### config.mk
export PLATFORM = asap7
export DESIGN_NAME = pc_sequencer
export DESIGN_NICKNAME = d
export VERILOG_FILES = /design/src/rtl/pc_seq_pkg.sv /design/src/rtl/pc_call_stack.sv /design/src/rtl/pc_sequencer.sv
export SDC_FILE = /design/constraint.sdc
export NUM_CORES = 1
export LEC_CHECK = 0
export ABC_AREA = 1
export CORE_ASPECT_RATIO = 1.1
export CORE_MARGIN = 1.2
export CORE_UTILIZATION = 65
export CORNER = BC
export CTS_BUF_LIST = BUFx4_ASAP7_75t_R BUFx8_ASAP7_75t_R
export DETAILED_ROUTE_END_ITERATION = 12
export DONT_BUFFER_PORTS = 1
export PLACE_DENSITY_LB_ADDON = 0.3
export SLEW_MARGIN = 20
export SYNTH_ARGS = -nofsm -noshare
export SYNTH_HDL_FRONTEND = slang
export SYNTH_SLANG_ARGS = --single-unit
### constraint.sdc
# times in ps, capacitances in fF
create_clock -name CLK -period 425 [get_ports CLK]
set_input_delay 63.75 -clock CLK [delete_from_list [all_inputs] [get_ports CLK]]
set_output_delay 63.75 -clock CLK [all_outputs]
set_load 0.5 [all_outputs]
### src/rtl/pc_seq_pkg.sv
// pc_seq_pkg: shared types and defaults for the PC sequencer.
// State encoding, decoder flag bundle and exit-action selection.
package pc_seq_pkg;

   localparam int         PC_W_DEF        = 8;
   localparam int         JA_W_DEF        = 5;
   localparam int         STACK_DEPTH_DEF = 4;
   localparam logic [7:0] RESET_PC_DEF    = 8'h00;

   typedef enum logic [2:0] {
      ST_IDLE   = 3'd0,
      ST_FETCH  = 3'd1,
      ST_DECODE = 3'd2,
      ST_EXEC   = 3'd3,
      ST_HALT   = 3'd4
   } state_e;

   typedef enum logic [2:0] {
      ACT_INC,
      ACT_JUMP,
      ACT_CALL,
      ACT_RET,
      ACT_HALT
   } act_e;

   typedef struct packed {
      logic jump;
      logic halt;
      logic call;
      logic ret;
   } dec_flags_t;

   // Resolve the latched flags into one action, halt > ret > call > jump.
   // Without a stack, call degrades to jump and ret to increment.
   function automatic act_e pick_act(
      input dec_flags_t f,
      input bit         stack_en
   );
      act_e a;
      a = ACT_INC;
      if (f.halt) begin
         a = ACT_HALT;
      end else if (f.ret) begin
         a = stack_en ? ACT_RET : ACT_INC;
      end else if (f.call) begin
         a = stack_en ? ACT_CALL : ACT_JUMP;
      end else if (f.jump) begin
         a = ACT_JUMP;
      end
      return a;
   endfunction

endpackage

### src/rtl/pc_call_stack.sv
// pc_call_stack: small LIFO of return addresses.
// Pushes when full and pops when empty are dropped and strobed.
module pc_call_stack
   import pc_seq_pkg::*;
#(
   parameter  int DEPTH = STACK_DEPTH_DEF,
   parameter  int W     = PC_W_DEF,
   localparam int CW    = $clog2(DEPTH + 1)
) (
   input  logic          clk,
   input  logic          rst_n,
   input  logic          push,
   input  logic          pop,
   input  logic [W-1:0]  din,
   output logic [W-1:0]  top,
   output logic          full,
   output logic          empty,
   output logic [CW-1:0] count,
   output logic          ovf,
   output logic          unf
);

   logic [W-1:0]  mem_q [DEPTH];
   logic [W-1:0]  mem_d [DEPTH];
   logic [CW-1:0] cnt_q;
   logic [CW-1:0] cnt_d;

   assign full  = (cnt_q == CW'(DEPTH));
   assign empty = (cnt_q == '0);
   assign count = cnt_q;
   assign ovf   = push & full;
   assign unf   = pop & empty;

   // Present the most recently pushed entry.
   always_comb begin
      top = '0;
      for (int i = 0; i < DEPTH; i++) begin
         if (CW'(i + 1) == cnt_q) begin
            top = mem_q[i];
         end
      end
   end

   // Write at the fill level on push, shrink on pop.
   always_comb begin
      mem_d = mem_q;
      cnt_d = cnt_q;
      if (push && !full) begin
         for (int i = 0; i < DEPTH; i++) begin
            if (CW'(i) == cnt_q) begin
               mem_d[i] = din;
            end
         end
         cnt_d = cnt_q + CW'(1);
      end else if (pop && !empty) begin
         cnt_d = cnt_q - CW'(1);
      end
   end

   // Storage and fill level; reset empties the stack.
   always_ff @(posedge clk or negedge rst_n) begin
      if (!rst_n) begin
         for (int i = 0; i < DEPTH; i++) begin
            mem_q[i] <= '0;
         end
         cnt_q <= '0;
      end else begin
         mem_q <= mem_d;
         cnt_q <= cnt_d;
      end
   end

endmodule

### src/rtl/pc_sequencer.sv
// pc_sequencer: fetch/decode/execute sequencer owning the PC.
// Define PC_CALL_STACK_EN to add the call/return stack.
module pc_sequencer
   import pc_seq_pkg::*;
#(
   parameter int              PC_W        = PC_W_DEF,
   parameter int              JA_W        = JA_W_DEF,
   parameter int              STACK_DEPTH = STACK_DEPTH_DEF,
   parameter logic [PC_W-1:0] RESET_PC    = PC_W'(RESET_PC_DEF)
) (
   input  logic            CLK,
   input  logic            RST_N,
   input  logic            start,
   output logic            imem_req,
   output logic [PC_W-1:0] imem_addr,
   input  logic            imem_ack,
   input  logic            dec_jump,
   input  logic            dec_halt,
   input  logic            dec_call,
   input  logic            dec_ret,
   input  logic [JA_W-1:0] dec_addr,
   input  logic            exec_stall,
   output logic            ir_load,
   output logic            exec_en,
   output logic [PC_W-1:0] pc,
   output logic            halted,
   output logic            stack_err
);

`ifdef PC_CALL_STACK_EN
   localparam bit STACK_EN = 1'b1;
`else
   localparam bit STACK_EN = 1'b0;
`endif

   state_e          state_q;
   state_e          state_d;
   logic [PC_W-1:0] pc_q;
   logic [PC_W-1:0] pc_d;
   dec_flags_t      dec_q;
   dec_flags_t      dec_d;
   logic [JA_W-1:0] tgt_q;
   logic [JA_W-1:0] tgt_d;
   logic            err_q;
   logic            err_d;

   logic [PC_W-1:0] pc_inc;
   logic [PC_W-1:0] tgt_ext;
   act_e            act;
   logic            push_req;
   logic            pop_req;
   logic [PC_W-1:0] stk_top;
   logic            stk_empty;
   logic            stk_ovf;
   logic            stk_unf;

   assign pc_inc  = pc_q + 1'b1;
   assign tgt_ext = PC_W'(tgt_q);
   assign act     = pick_act(dec_q, STACK_EN);

`ifdef PC_CALL_STACK_EN
   logic                             unused_full;
   logic [$clog2(STACK_DEPTH+1)-1:0] unused_count;

   pc_call_stack #(
      .DEPTH (STACK_DEPTH),
      .W     (PC_W)
   ) u_stack (
      .clk   (CLK),
      .rst_n (RST_N),
      .push  (push_req),
      .pop   (pop_req),
      .din   (pc_inc),
      .top   (stk_top),
      .full  (unused_full),
      .empty (stk_empty),
      .count (unused_count),
      .ovf   (stk_ovf),
      .unf   (stk_unf)
   );
`else
   logic unused_stk;

   assign stk_top    = '0;
   assign stk_empty  = 1'b1;
   assign stk_ovf    = 1'b0;
   assign stk_unf    = 1'b0;
   assign unused_stk = ^{push_req, pop_req, STACK_DEPTH};
`endif

   // Outputs decode from state; ir_load follows ack inside FETCH.
   assign imem_req  = (state_q == ST_FETCH);
   assign imem_addr = imem_req ? pc_q : '0;
   assign ir_load   = imem_req & imem_ack;
   assign exec_en   = (state_q == ST_EXEC);
   assign halted    = (state_q == ST_HALT);
   assign pc        = pc_q;
   assign stack_err = err_q & STACK_EN;

   // Next state, PC update on EXEC exit, decoder flag capture.
   always_comb begin
      state_d  = state_q;
      pc_d     = pc_q;
      dec_d    = dec_q;
      tgt_d    = tgt_q;
      push_req = 1'b0;
      pop_req  = 1'b0;
      unique case (state_q)
         ST_IDLE: begin
            if (start) begin
               state_d = ST_FETCH;
            end
         end
         ST_FETCH: begin
            if (imem_ack) begin
               state_d = ST_DECODE;
            end
         end
         ST_DECODE: begin
            dec_d.jump = dec_jump;
            dec_d.halt = dec_halt;
            dec_d.call = dec_call;
            dec_d.ret  = dec_ret;
            tgt_d      = dec_addr;
            state_d    = ST_EXEC;
         end
         ST_EXEC: begin
            if (!exec_stall) begin
               state_d = ST_FETCH;
               unique case (act)
                  ACT_HALT: begin
                     state_d = ST_HALT;
                  end
                  ACT_RET: begin
                     pop_req = 1'b1;
                     pc_d    = stk_empty ? pc_inc : stk_top;
                  end
                  ACT_CALL: begin
                     push_req = 1'b1;
                     pc_d     = tgt_ext;
                  end
                  ACT_JUMP: begin
                     pc_d = tgt_ext;
                  end
                  default: begin
                     pc_d = pc_inc;
                  end
               endcase
            end
         end
         ST_HALT: begin
            if (start) begin
               pc_d    = pc_inc;
               state_d = ST_FETCH;
            end
         end
         default: begin
            state_d = ST_IDLE;
         end
      endcase
   end

   // Sticky error collects dropped pushes and pops.
   always_comb begin
      err_d = err_q | stk_ovf | stk_unf;
   end

   // State, PC, latched decode and error registers.
   always_ff @(posedge CLK or negedge RST_N) begin
      if (!RST_N) begin
         state_q <= ST_IDLE;
         pc_q    <= RESET_PC;
         dec_q   <= '0;
         tgt_q   <= '0;
         err_q   <= 1'b0;
      end else begin
         state_q <= state_d;
         pc_q    <= pc_d;
         dec_q   <= dec_d;
         tgt_q   <= tgt_d;
         err_q   <= err_d;
      end
   end

endmodule

==> metrics.md, run 1 <==
| Metric | Value |
|---|---|
| Status | `finished clean` |
| Drt first pass iters | `2` |
| Synth area leaders | `DFFASRHQNx1 36%, NOR2x1 8.4%, OAI21x1 7.8%, NAND2x1 7.1%, AND2x2 4.2%` |
| Placement Rows | `21` |
| Number of I/O pins | `35` |
| Ant. Diodes | `0` |
| Layout cell share with drive strength beyond 1 | `0.200` |
| Total GRT Usage | `0.0658` |
| Crit path DAT | `192 ps` |
| Peak VDD IR | `11.7 mV` |
| Yosys warns | `1` |
| LEAKAGE | `10.5 nW` |
| Wire per inst | `1.56 microns` |
| Clock root buffer | `BUFx4` |
| Clock Path Buffers | `2` |
| Vias in the first global route | `1228` |
| TritonCTS sink count | `20` |
| Power per Cell Area | `21900 mW/mm^2` |
| Slew HR | `0.684` |
| Power, Total | `0.488 mW` |
| Worst setup EP type | `output port` |
| Startpoint Class | `register` |
| TNS Setup | `0 ps` |
| Worst Hold Class | `in -> async` |
| Largest net degree at the start of global routing | `21` |
| # H-tree levels | `1` |
| Post-CTS Setup Bufs | `0` |
| Slowest stage cell, crit path | `DFFASRHQNx1` |
| DR vias/cell | `5.85` |
| Setup Viol. Count Final | `0` |
| CTS clk-pin slew, worst paths | `17 ps` |
| Core ar. | `30.3 sq um` |
| Seq/Total Area, Yosys | `0.363` |
| Routed via count | `1210` |
| Worst Path Required | `361 ps` |
| Crit Path Category | `reg -> out` |
| Cts repair resizes | `0` |
| Area Overhead vs Synth | `6.85%` |
| Hold Vio Cnt, Final | `0` |
| Cells after Synth | `149` |
| 1st-iter DRT viols | `33` |
| Initial Util | `0.688` |
| Post-Route WL | `323 microns` |
| CTS Buf Count | `3` |
| Synth Cell Area | `20.9 sq um` |
| Clock latency on the worst-skew pair | `39 ps` |
| CTS tree | `built` |
| Seq cells post-synth | `20` |
| RSZ-0062 raised after global routing | `false` |
| PortBufs | `0` |
| Worst Clk Skew | `1.62 ps` |
| Final ANT Viol Nets | `0` |
| Worst-Margin Slew | `101 ps` |
| Yosys top cell area share | `0.363` |
| Leading area contributor after synthesis | `DFFASRHQNx1` |
| Die footprint | `65.1 sq um` |
| Chip height | `8.34 microns` |
| Cells along the critical path | `INVx1 -> AND3x1 -> AND2x2` |
| Worst-path fanout max | `12` |
| Global-route wire length before repair | `554 microns` |
| Post-CTS Hold Fix Bufs | `0` |
| Netlist cell types | `25` |
| Maxcap violations | `0` |
| Share of the clock period used by the worst path | `0.601` |
| Placer Congestion | `0.478` |
| Critical path's largest stage delay | `73 ps` |
| Post-DP HPWL | `266 microns` |
| Nets@finish | `180` |
| Die Wd | `7.80 microns` |
| Overflow after GRT | `0` |
| Final Max Tran Viols | `0` |
| Mean Syn Cell Area | `0.140 sq um` |
| Number of remaining DRC errors | `0` |
| Max Freq | `3910 MHz` |
| Minimum clock period after layout | `255 ps` |
## worst paths after layout
kind | cells after the start | end | from | slack (ps)
hold reg to reg | 3 | pc[2] | tgt_q[2] | 50
hold / removal | 0 | state_q[2] | RST_N | 5
max in group asynchronous | 0 | tgt_q[2] | RST_N | 408
setup reg to reg | 6 | pc[7] | state_q[0] | 208
setup / recovery | 3 | imem_addr[4] | state_q[0] | 170
min in group CLK | 1 | state_q[2] | start | 17
## Yosys cell counts (all sizes together)
master	number
AND2	10
AND3	4
AO21	9
AOI21	6
BUF	7
DFFASRHQN	20
INV	17
NAND2	22
NAND3	5
NOR2	23
NOR3	3
OA21	2
OAI21	14
OAI22	1
TIEHI	1
TIELO	1
XOR2	4
## cells by family (layout without fill, tap and decap cells)
logic type	after synthesis	in the layout	synth area share
and+or+nand+nor	67	67	0.344
AOI/OAI and AO/OA	32	32	0.166
buffers and inverters	24	21	0.0915
DFF	20	20	0.363
xor gates and xnor gates	4	4	0.0307
other	2	21	0.00419
## worst max-delay path, delay by kind of cell (launching register included)
kind | cells | cell delay, ps
buffers and inverters | 1 | 14
and+or+nand+nor | 2 | 64
DFF | 1 | 73
## layout by cell type (no fill, tap or decap)
| master | n |
|---|---|
| XOR2x2 | 4 |
| INVx2 | 2 |
| OAI22x1 | 1 |
| NOR2x2 | 3 |
| INVx3 | 1 |
| INVx1 | 14 |
| NAND2x1 | 17 |
| NAND2x2 | 5 |
| DFFASRHQNx1 | 20 |
| NOR2x1 | 20 |
| NOR3x2 | 1 |
| TIEHIx1 | 20 |
| BUFx8 | 1 |
| OA21x2 | 2 |
| NOR3x1 | 2 |
| AND3x1 | 4 |
| NAND3x1 | 4 |
| AOI21x1 | 6 |
| OAI21x1 | 14 |
| TIELOx1 | 1 |
| BUFx4 | 3 |
| NAND3x2 | 1 |
| AND2x2 | 10 |
| AO21x1 | 9 |
## routing by layer
metal | up-vias | wire length [microns] | track usage
M3 | 53 | 163 | 0.138
M4 | 22 | 29 | 0.0239
M2 | 661 | 112 | 0.138
M1 | 474 | - | -
M7 | - | 0 | 0
M5 | 0 | 18 | 0.0215
M6 | 0 | 0 | 0
## cell type report
cell class                 instances  area, sq um
multi-input combinational        103         11.3
fill                             161         8.02
tie                               21        0.919
inverter                          17        0.802
sequential                        20         7.58
clock buffer                       4        0.481
tap                               42         1.22
## per-stage QoR
| stage | hold slack, ps | instances | setup slack [ps] | util | area, sq um |
|---|---|---|---|---|---|
| 3_3_place_gp | 47.2 | 203 | 214 | 0.720 | 21.8 |
| 5_1_grt | 3.63 | 207 | 161 | 0.735 | 22.3 |
| 2_1_floorplan | 46.8 | 168 | 231 | - | 21.7 |
| 4_1_cts | 4.89 | 207 | 170 | 0.735 | 22.3 |
| 3_5_place_dp | 47.3 | 203 | 213 | 0.720 | 21.8 |
| 6_report | 5.00 | 207 | 170 | 0.735 | 22.3 |
## sequential cells by signal, indices dropped and copies added, names as in the netlist
register / count
tgt_q: 5
pc: 8
dec_q: 4
state_q: 3
## where the power goes
part	internal, mW	switching [mW]	leakage [nW]
clock network	0.0275	0.0215	0.381
registers	0.116	0.0459	2.23
logic	0.107	0.171	7.93
Power figures use the tool's default switching activity.
==> run 2, diff against run 1 <==
ABC_AREA = 0   (was 1)
CORE_UTILIZATION = 58   (was 65)
clock period = 217 ps   (was 425 ps; I/O delays follow)
==> run 2 against run 1 <==
The flow now finishes with violations (hold timing). Wire length grew 0.31%. Critical path depth is the same. Largest power group unchanged. Non-clock buffer count grew 14.
==> metrics.md, run 2 <==
| Metric | Value |
|---|---|
| Setup Viol. Count Final | `0` |
| CTS Buf Count | `3` |
| LEAKAGE | `8.96 nW` |
| Post-Route WL | `324 microns` |
| Crit path DAT | `171 ps` |
| Routed via count | `1238` |
| M2 Routed Length | `105 microns` |
| Most common cell in the synthesized netlist | `AO21x1` |
| Number of I/O pins | `35` |
| Part of the power in the clock network | `0.117` |
| Most common cell after layout, fill and taps aside | `AO21x1` |
| Utilization after layout | `0.726` |
| Fillers | `157` |
| Layout cell share with drive strength beyond 1 | `0.247` |
| Clock Path Buffers | `2` |
| Post-DP HPWL | `252 microns` |
| Reg2reg setup slack | `18 ps` |
| Final Max Tran Viols | `0` |
| PortBufs | `0` |
| Placer Congestion | `0.538` |
| Netlist cell types | `31` |
| Seq/Total Area, Yosys | `0.446` |
| # H-tree levels | `1` |
| M3 wire length | `162 microns` |
| Global-route wire length before repair | `543 microns` |
| XOR/XNOR share of the synthesized area | `0` |
| Critical Path Start | `state_q[1]` |
| TNS Setup | `0 ps` |
| Core ar. | `27.4 sq um` |
| Die footprint | `61.1 sq um` |
| Leading post-synthesis cells by instance count | `22 x AO21x1, 20 x DFFASRHQNx1, 16 x INVx1` |
| Worst Hold Class | `in -> async` |
| Critical R2R Capture | `pc[7]` |
| Slowest stage cell, crit path | `DFFASRHQNx1` |
| Status | `complete, but fails checks` |
| Failing checks | `hold timing` |
| Number of remaining DRC errors | `0` |
| Initial Util | `0.621` |
| Adder-cell share of the synthesized area | `0` |
| Post-synthesis simple-gate area fraction | `0.233` |
| Power, Total | `0.694 mW` |
| Die Wd | `7.56 microns` |
| Ant. Diodes | `0` |
| Worst-Margin Slew | `107 ps` |
| Power share of the combinational group | `0.495` |
| Seq cells post-synth | `20` |
| Compound-Gate Fraction of Synth Area | `0.234` |
| Area Overhead vs Synth | `16.9%` |
| Clock root buffer | `BUFx4` |
| Nets@finish | `173` |
| Wire per inst | `1.64 microns` |
| Async S/R FF share, synth | `1.00` |
| DR vias/cell | `6.25` |
| Critical path's largest stage delay | `49 ps` |
| Total GRT Usage | `0.0666` |
| Worst-path fanout max | `11` |
| CTS tree | `built` |
| Hold slack | `-0.443 ps` |
| Critical Path Sink | `imem_addr[0]` |
| Worst Path Required | `184 ps` |
| Max Freq | `4900 MHz` |
| M4 WL post-DR | `36 microns` |
| Synth area leaders | `DFFASRHQNx1 45%, AO21x1 11%, AND2x2 4.6%, NOR2x1 4.6%, INVx1 4.1%` |
| Min setup slack post-route | `13.0 ps` |
| Main flop type after synthesis | `DFFASRHQNx1` |
| Hold Vio Cnt, Final | `5` |
| Worst setup EP type | `output port` |
| Chip height | `8.08 microns` |
| Worst Clk Skew | `2.06 ps` |
| Vias in the first global route | `1184` |
| Placed cell areas | `18.6 sq um` |
| 1st-iter DRT viols | `32` |
| Synth Cell Area | `17.0 sq um` |
| Largest net degree at the start of global routing | `21` |
| Most frequent cells in the layout | `22 x AO21x1, 20 x DFFASRHQNx1, 20 x TIEHIx1, 16 x INVx1, 12 x BUFx2` |
| Startpoint Class | `register` |
| Dpl ws | `21.6 ps` |
| CTS clk-pin slew, worst paths | `17 ps` |
| Final ANT Viol Nets | `0` |
| Internal | `0.402 mW` |
| Yosys warns | `1` |
| TritonCTS sink count | `20` |
| RSZ-0062 raised after global routing | `false` |
| Cells along the critical path | `BUFx3 -> AND3x1 -> AND2x2` |
| Crit Path Category | `reg -> out` |
| Main combinational cell family by area after synthesis | `compound AO/OA/AOI/OAI gates` |
| Placement Rows | `20` |
| Slew HR | `0.665` |
| Switching share of total power | `0.420` |
| Mean Syn Cell Area | `0.134 sq um` |
| Minimum clock period after layout | `204 ps` |
| Placed Cells | `182` |
| Yosys top cell area share | `0.446` |
| Share of the clock period used by the worst path | `0.940` |
| Overflow after GRT | `0` |
| Power per Cell Area | `34900 mW/mm^2` |
| Cells after Synth | `127` |
| Largest register FFs | `8` |
| Sw Pwr | `0.292 mW` |
| Drt first pass iters | `3` |
| Reg2reg start | `state_q[2]` |
| Peak VDD IR | `17.1 mV` |
| Worst-case reg-to-reg path depth | `4` |
| Final instance count without filler cells | `198` |
| Design Area, Final | `19.9 sq um` |
| Flop pwr share | `0.388` |
| Clock latency on the worst-skew pair | `39 ps` |
| Leading area contributor after synthesis | `DFFASRHQNx1` |
| Maxcap violations | `0` |
## run 2: changes by cell type after synthesis, moves of 4 or more
cell / before / now
NAND2x1: 17 / 2
OAI21x1: 14 / 2
AND4x1: 0 / 4
NAND2x2: 5 / 1
XOR2x2: 4 / 0
AO21x1: 9 / 22
OR3x1: 0 / 4
NAND3x1: 4 / 0
AOI21x1: 6 / 1
NOR2x1: 20 / 9
## run 2: how the worst min path moves through the flow
stage            endpoint  slack (ps)  depth (start not counted)
2_1_floorplan    dec_q[0]          16                          0
4_1_cts        state_q[2]         0.2                          2
3_3_place_gp        pc[7]          16                          0
3_5_place_dp        pc[7]          16                          0
6_report            pc[5]        -0.4                          1
5_1_grt        state_q[0]         0.6                          2
## run 2: kinds of logic (layout without fill, tap and decap cells)
group           count (synthesis)  count (layout)
simple gates                   43              43
other cells                     2              21
compound gates                 38              38
buf+inv                        24              36
flops                          20              20
## run 2: layout make-up
| type | instances | area, sq um | area share |
|---|---|---|---|
| tap | 40 | 1.17 | 0.0587 |
| tie | 21 | 0.919 | 0.0462 |
| clock inverter | 1 | 0.0729 | 0.00367 |
| sequential | 20 | 7.58 | 0.381 |
| clock buffer | 3 | 0.306 | 0.0154 |
| timing repair buffer | 14 | 1.05 | 0.0528 |
| multi-input combinational | 81 | 7.95 | 0.400 |
| inverter | 18 | 0.846 | 0.0425 |
## run 2: layer usage
metal / track usage / vias up / part of all wire
M5: 0.0256 / 0 / 0.059
M3: 0.132 / 98 / 0.50
M7: 0 / - / 0
M4: 0.0262 / 22 / 0.11
M2: 0.142 / 645 / 0.32
M1: - / 473 / -
M6: 0 / 0 / 0
## run 2: critical path, delay by kind of cell, from the launching register on
family	cells	cell delay [ps]
and+or+nand+nor	2	61
DFF	1	49
buffers and inverters	1	20
## run 2: power by group through the flow
stage	Combinational [mW]	Clock [mW]	Sequential, mW
3_5_place_dp	0.336	0	0.273
4_1_cts	0.344	0.0809	0.270
3_3_place_gp	0.328	0	0.272
6_report	0.344	0.0811	0.270
2_1_floorplan	0.304	0	0.274
5_1_grt	0.364	0.0841	0.273
## run 2: what timing repair did
action / CTS / global route
hold endpoints to repair: 30 / 1
hold buffers: 11 / 1
setup buffers: 0 / 0
resized for setup: 0 / 0
==> run 3, diff against run 2 <==
CORE_UTILIZATION = 65   (was 58)
clock period = 240 ps   (was 217 ps; I/O delays follow)
==> run 3 against run 2 <==
The run now ends clean. Sequential share of layout area grew 1.0 points. Combinational power shrank 16%. Hold slack gained 3.7 ps. Clock power shrank 19%. First-iteration DRC count shrank 9.4%. Total power shrank 12%. Global-route usage grew 0.52 points. Clock-buffer cell count is the same. Highest routed layer unchanged.
==> metrics.md, run 3 (synthesis gave the netlist of run 2 again) <==
| Metric | Value |
|---|---|
| Status | `finished clean` |
| Layout cell share with drive strength beyond 1 | `0.217` |
| Global-route wire length before repair | `516 microns` |
| Setup Viol. Count Final | `0` |
| Minimum clock period after layout | `214 ps` |
| Power per Cell Area | `31500 mW/mm^2` |
| Worst Clk Skew | `2.08 ps` |
| Clock latency on the worst-skew pair | `38 ps` |
| RSZ-0062 raised after global routing | `false` |
| Reg2reg start | `state_q[0]` |
| Clock root buffer | `BUFx4` |
| 1st-iter DRT viols | `29` |
| Placed Cells | `178` |
| Placement Rows | `19` |
| Sw Pwr | `0.255 mW` |
| Reg2reg setup slack | `31 ps` |
| TritonCTS sink count | `20` |
| Critical R2R Capture | `pc[7]` |
| # H-tree levels | `1` |
| Slowest stage cell, crit path | `DFFASRHQNx1` |
| Final Max Tran Viols | `0` |
| Flop pwr share | `0.415` |
| Buf/Inv on CP | `1` |
| Cts repair resizes | `0` |
| Most frequent cells in the layout | `22 x AO21x1, 20 x DFFASRHQNx1, 20 x TIEHIx1, 16 x INVx1` |
| CTS Buf Count | `3` |
| Core ar. | `24.7 sq um` |
| Switching share of total power | `0.419` |
| Min-Delay Endpoint | `state_q[0]` |
| M3 demand-to-capacity share in global routing | `0.151` |
| Die footprint | `56.5 sq um` |
| Hold depth | `1` |
| Wire per inst | `1.63 microns` |
| Clock Path Buffers | `2` |
| Internal | `0.354 mW` |
| Worst setup EP type | `output port` |
| Max Freq | `4680 MHz` |
| Final instance count without filler cells | `190` |
| Top delay family on crit path | `simple AND/OR/NAND/NOR gates` |
| Critical path's largest stage delay | `60 ps` |
| Die Wd | `7.28 microns` |
| Crit Path Category | `reg -> out` |
| Maxcap violations | `0` |
| Cells along the critical path | `INVx3 -> AND3x1 -> AND2x2` |
| DR vias/cell | `6.19` |
| Placer Congestion | `0.537` |
| Power share of the combinational group | `0.477` |
| Startpoint Class | `register` |
| Vias in the first global route | `1187` |
| Chip height | `7.77 microns` |
| CTS tree | `built` |
| Post-DP HPWL | `246 microns` |
| Worst Path Required | `204 ps` |
| Slew HR | `0.662` |
| Overflow after GRT | `0` |
| Worst-Margin Slew | `108 ps` |
| Drt first pass iters | `2` |
| Largest net degree at the start of global routing | `21` |
| Worst-case reg-to-reg path depth | `5` |
| Hold Path Origin | `exec_stall` |
| Initial Util | `0.690` |
| GR Layer Usage M4 | `0.0341` |
| TNS Setup | `0 ps` |
| Area Overhead vs Synth | `13.8%` |
| Number of I/O pins | `35` |
| CTS clk-pin slew, worst paths | `15 ps` |
| GRT M2 Usage | `0.138` |
| Crit path DAT | `178 ps` |
| LEAKAGE | `8.66 nW` |
| Final ANT Viol Nets | `0` |
| Ant. Diodes | `0` |
| Nets@finish | `168` |
| Post-CTS Setup Bufs | `0` |
| Number of remaining DRC errors | `0` |
| Share of the clock period used by the worst path | `0.891` |
| Largest register FFs | `8` |
| Busiest metal layer after global routing | `M3` |
| Hold Vio Cnt, Final | `0` |
| Peak VDD IR | `12.8 mV` |
| Worst-path fanout max | `11` |
| Post-Route WL | `309 microns` |
| Worst Hold Class | `in -> reg` |
| Routed via count | `1176` |
| Part of the power in the clock network | `0.108` |
| PortBufs | `0` |
| Total GRT Usage | `0.0718` |
| Most common cell after layout, fill and taps aside | `AO21x1` |
| Fillers | `110` |
[run 3: cell types whose count changed in the layout (fill, tap and decap cells not counted), sizes merged]
cell / change
BUF: -5
INV: -1
[run 3: layout make-up]
cell class                      count  area, sq um  area share
Multi-Input combinational cell     81         7.95       0.410
Clock buffer                        3        0.306      0.0158
Sequential cell                    20         7.58       0.392
Tie cell                           21        0.919      0.0474
Inverter                           18        0.846      0.0437
Tap cell                           38         1.11      0.0572
Timing Repair Buffer                9        0.656      0.0339
[run 3: how the worst max path moves through the flow]
stage                          start           end  slack (ps)  cells past startpoint
after global routing      state_q[0]  imem_addr[4]          20                      3
after floorplan           state_q[1]         pc[7]          54                      6
final                     state_q[0]  imem_addr[6]          26                      3
after CTS                 state_q[0]  imem_addr[3]          25                      3
after detailed placement  state_q[0]         pc[7]          34                      5
after global placement    state_q[0]         pc[7]          38                      5
[run 3: repair_timing]
item / in CTS / in global routing
endpoints found under the setup margin: 0 / 0
hold endpoints to repair: 28 / 0
hold buffers: 9 / 0
[run 3: power by group through the flow]
stage / sequential [mW] / combinational [mW] / clock (mW)
floorplan: 0.248 / 0.275 / 0
global placement: 0.254 / 0.279 / 0
detailed placement: 0.255 / 0.285 / 0
CTS: 0.253 / 0.292 / 0.0664
global route: 0.257 / 0.308 / 0.0703
finish: 0.253 / 0.290 / 0.0656
[run 3: per-layer routing]
metal	part of all wire	routed length, microns	vias to the layer above
M4	0.13	40	21
M2	0.31	96	604
M7	0	0	-
M6	0	0	0
M5	0.065	20	0
M1	-	-	462
M3	0.49	152	89
[run 3: stage by stage]
step	util	power (mW)	hold WS, ps	cell area (sq um)	worst slack [ps]
3_5_place_dp	0.746	0.541	19.6	18.4	34.5
4_1_cts	0.785	0.611	2.66	19.4	25.0
5_1_grt	0.785	0.635	2.95	19.4	19.6
3_3_place_gp	0.746	0.533	19.5	18.4	37.8
2_1_floorplan	-	0.523	19.1	17.8	54.0
6_report	0.785	0.609	3.24	19.4	26.2
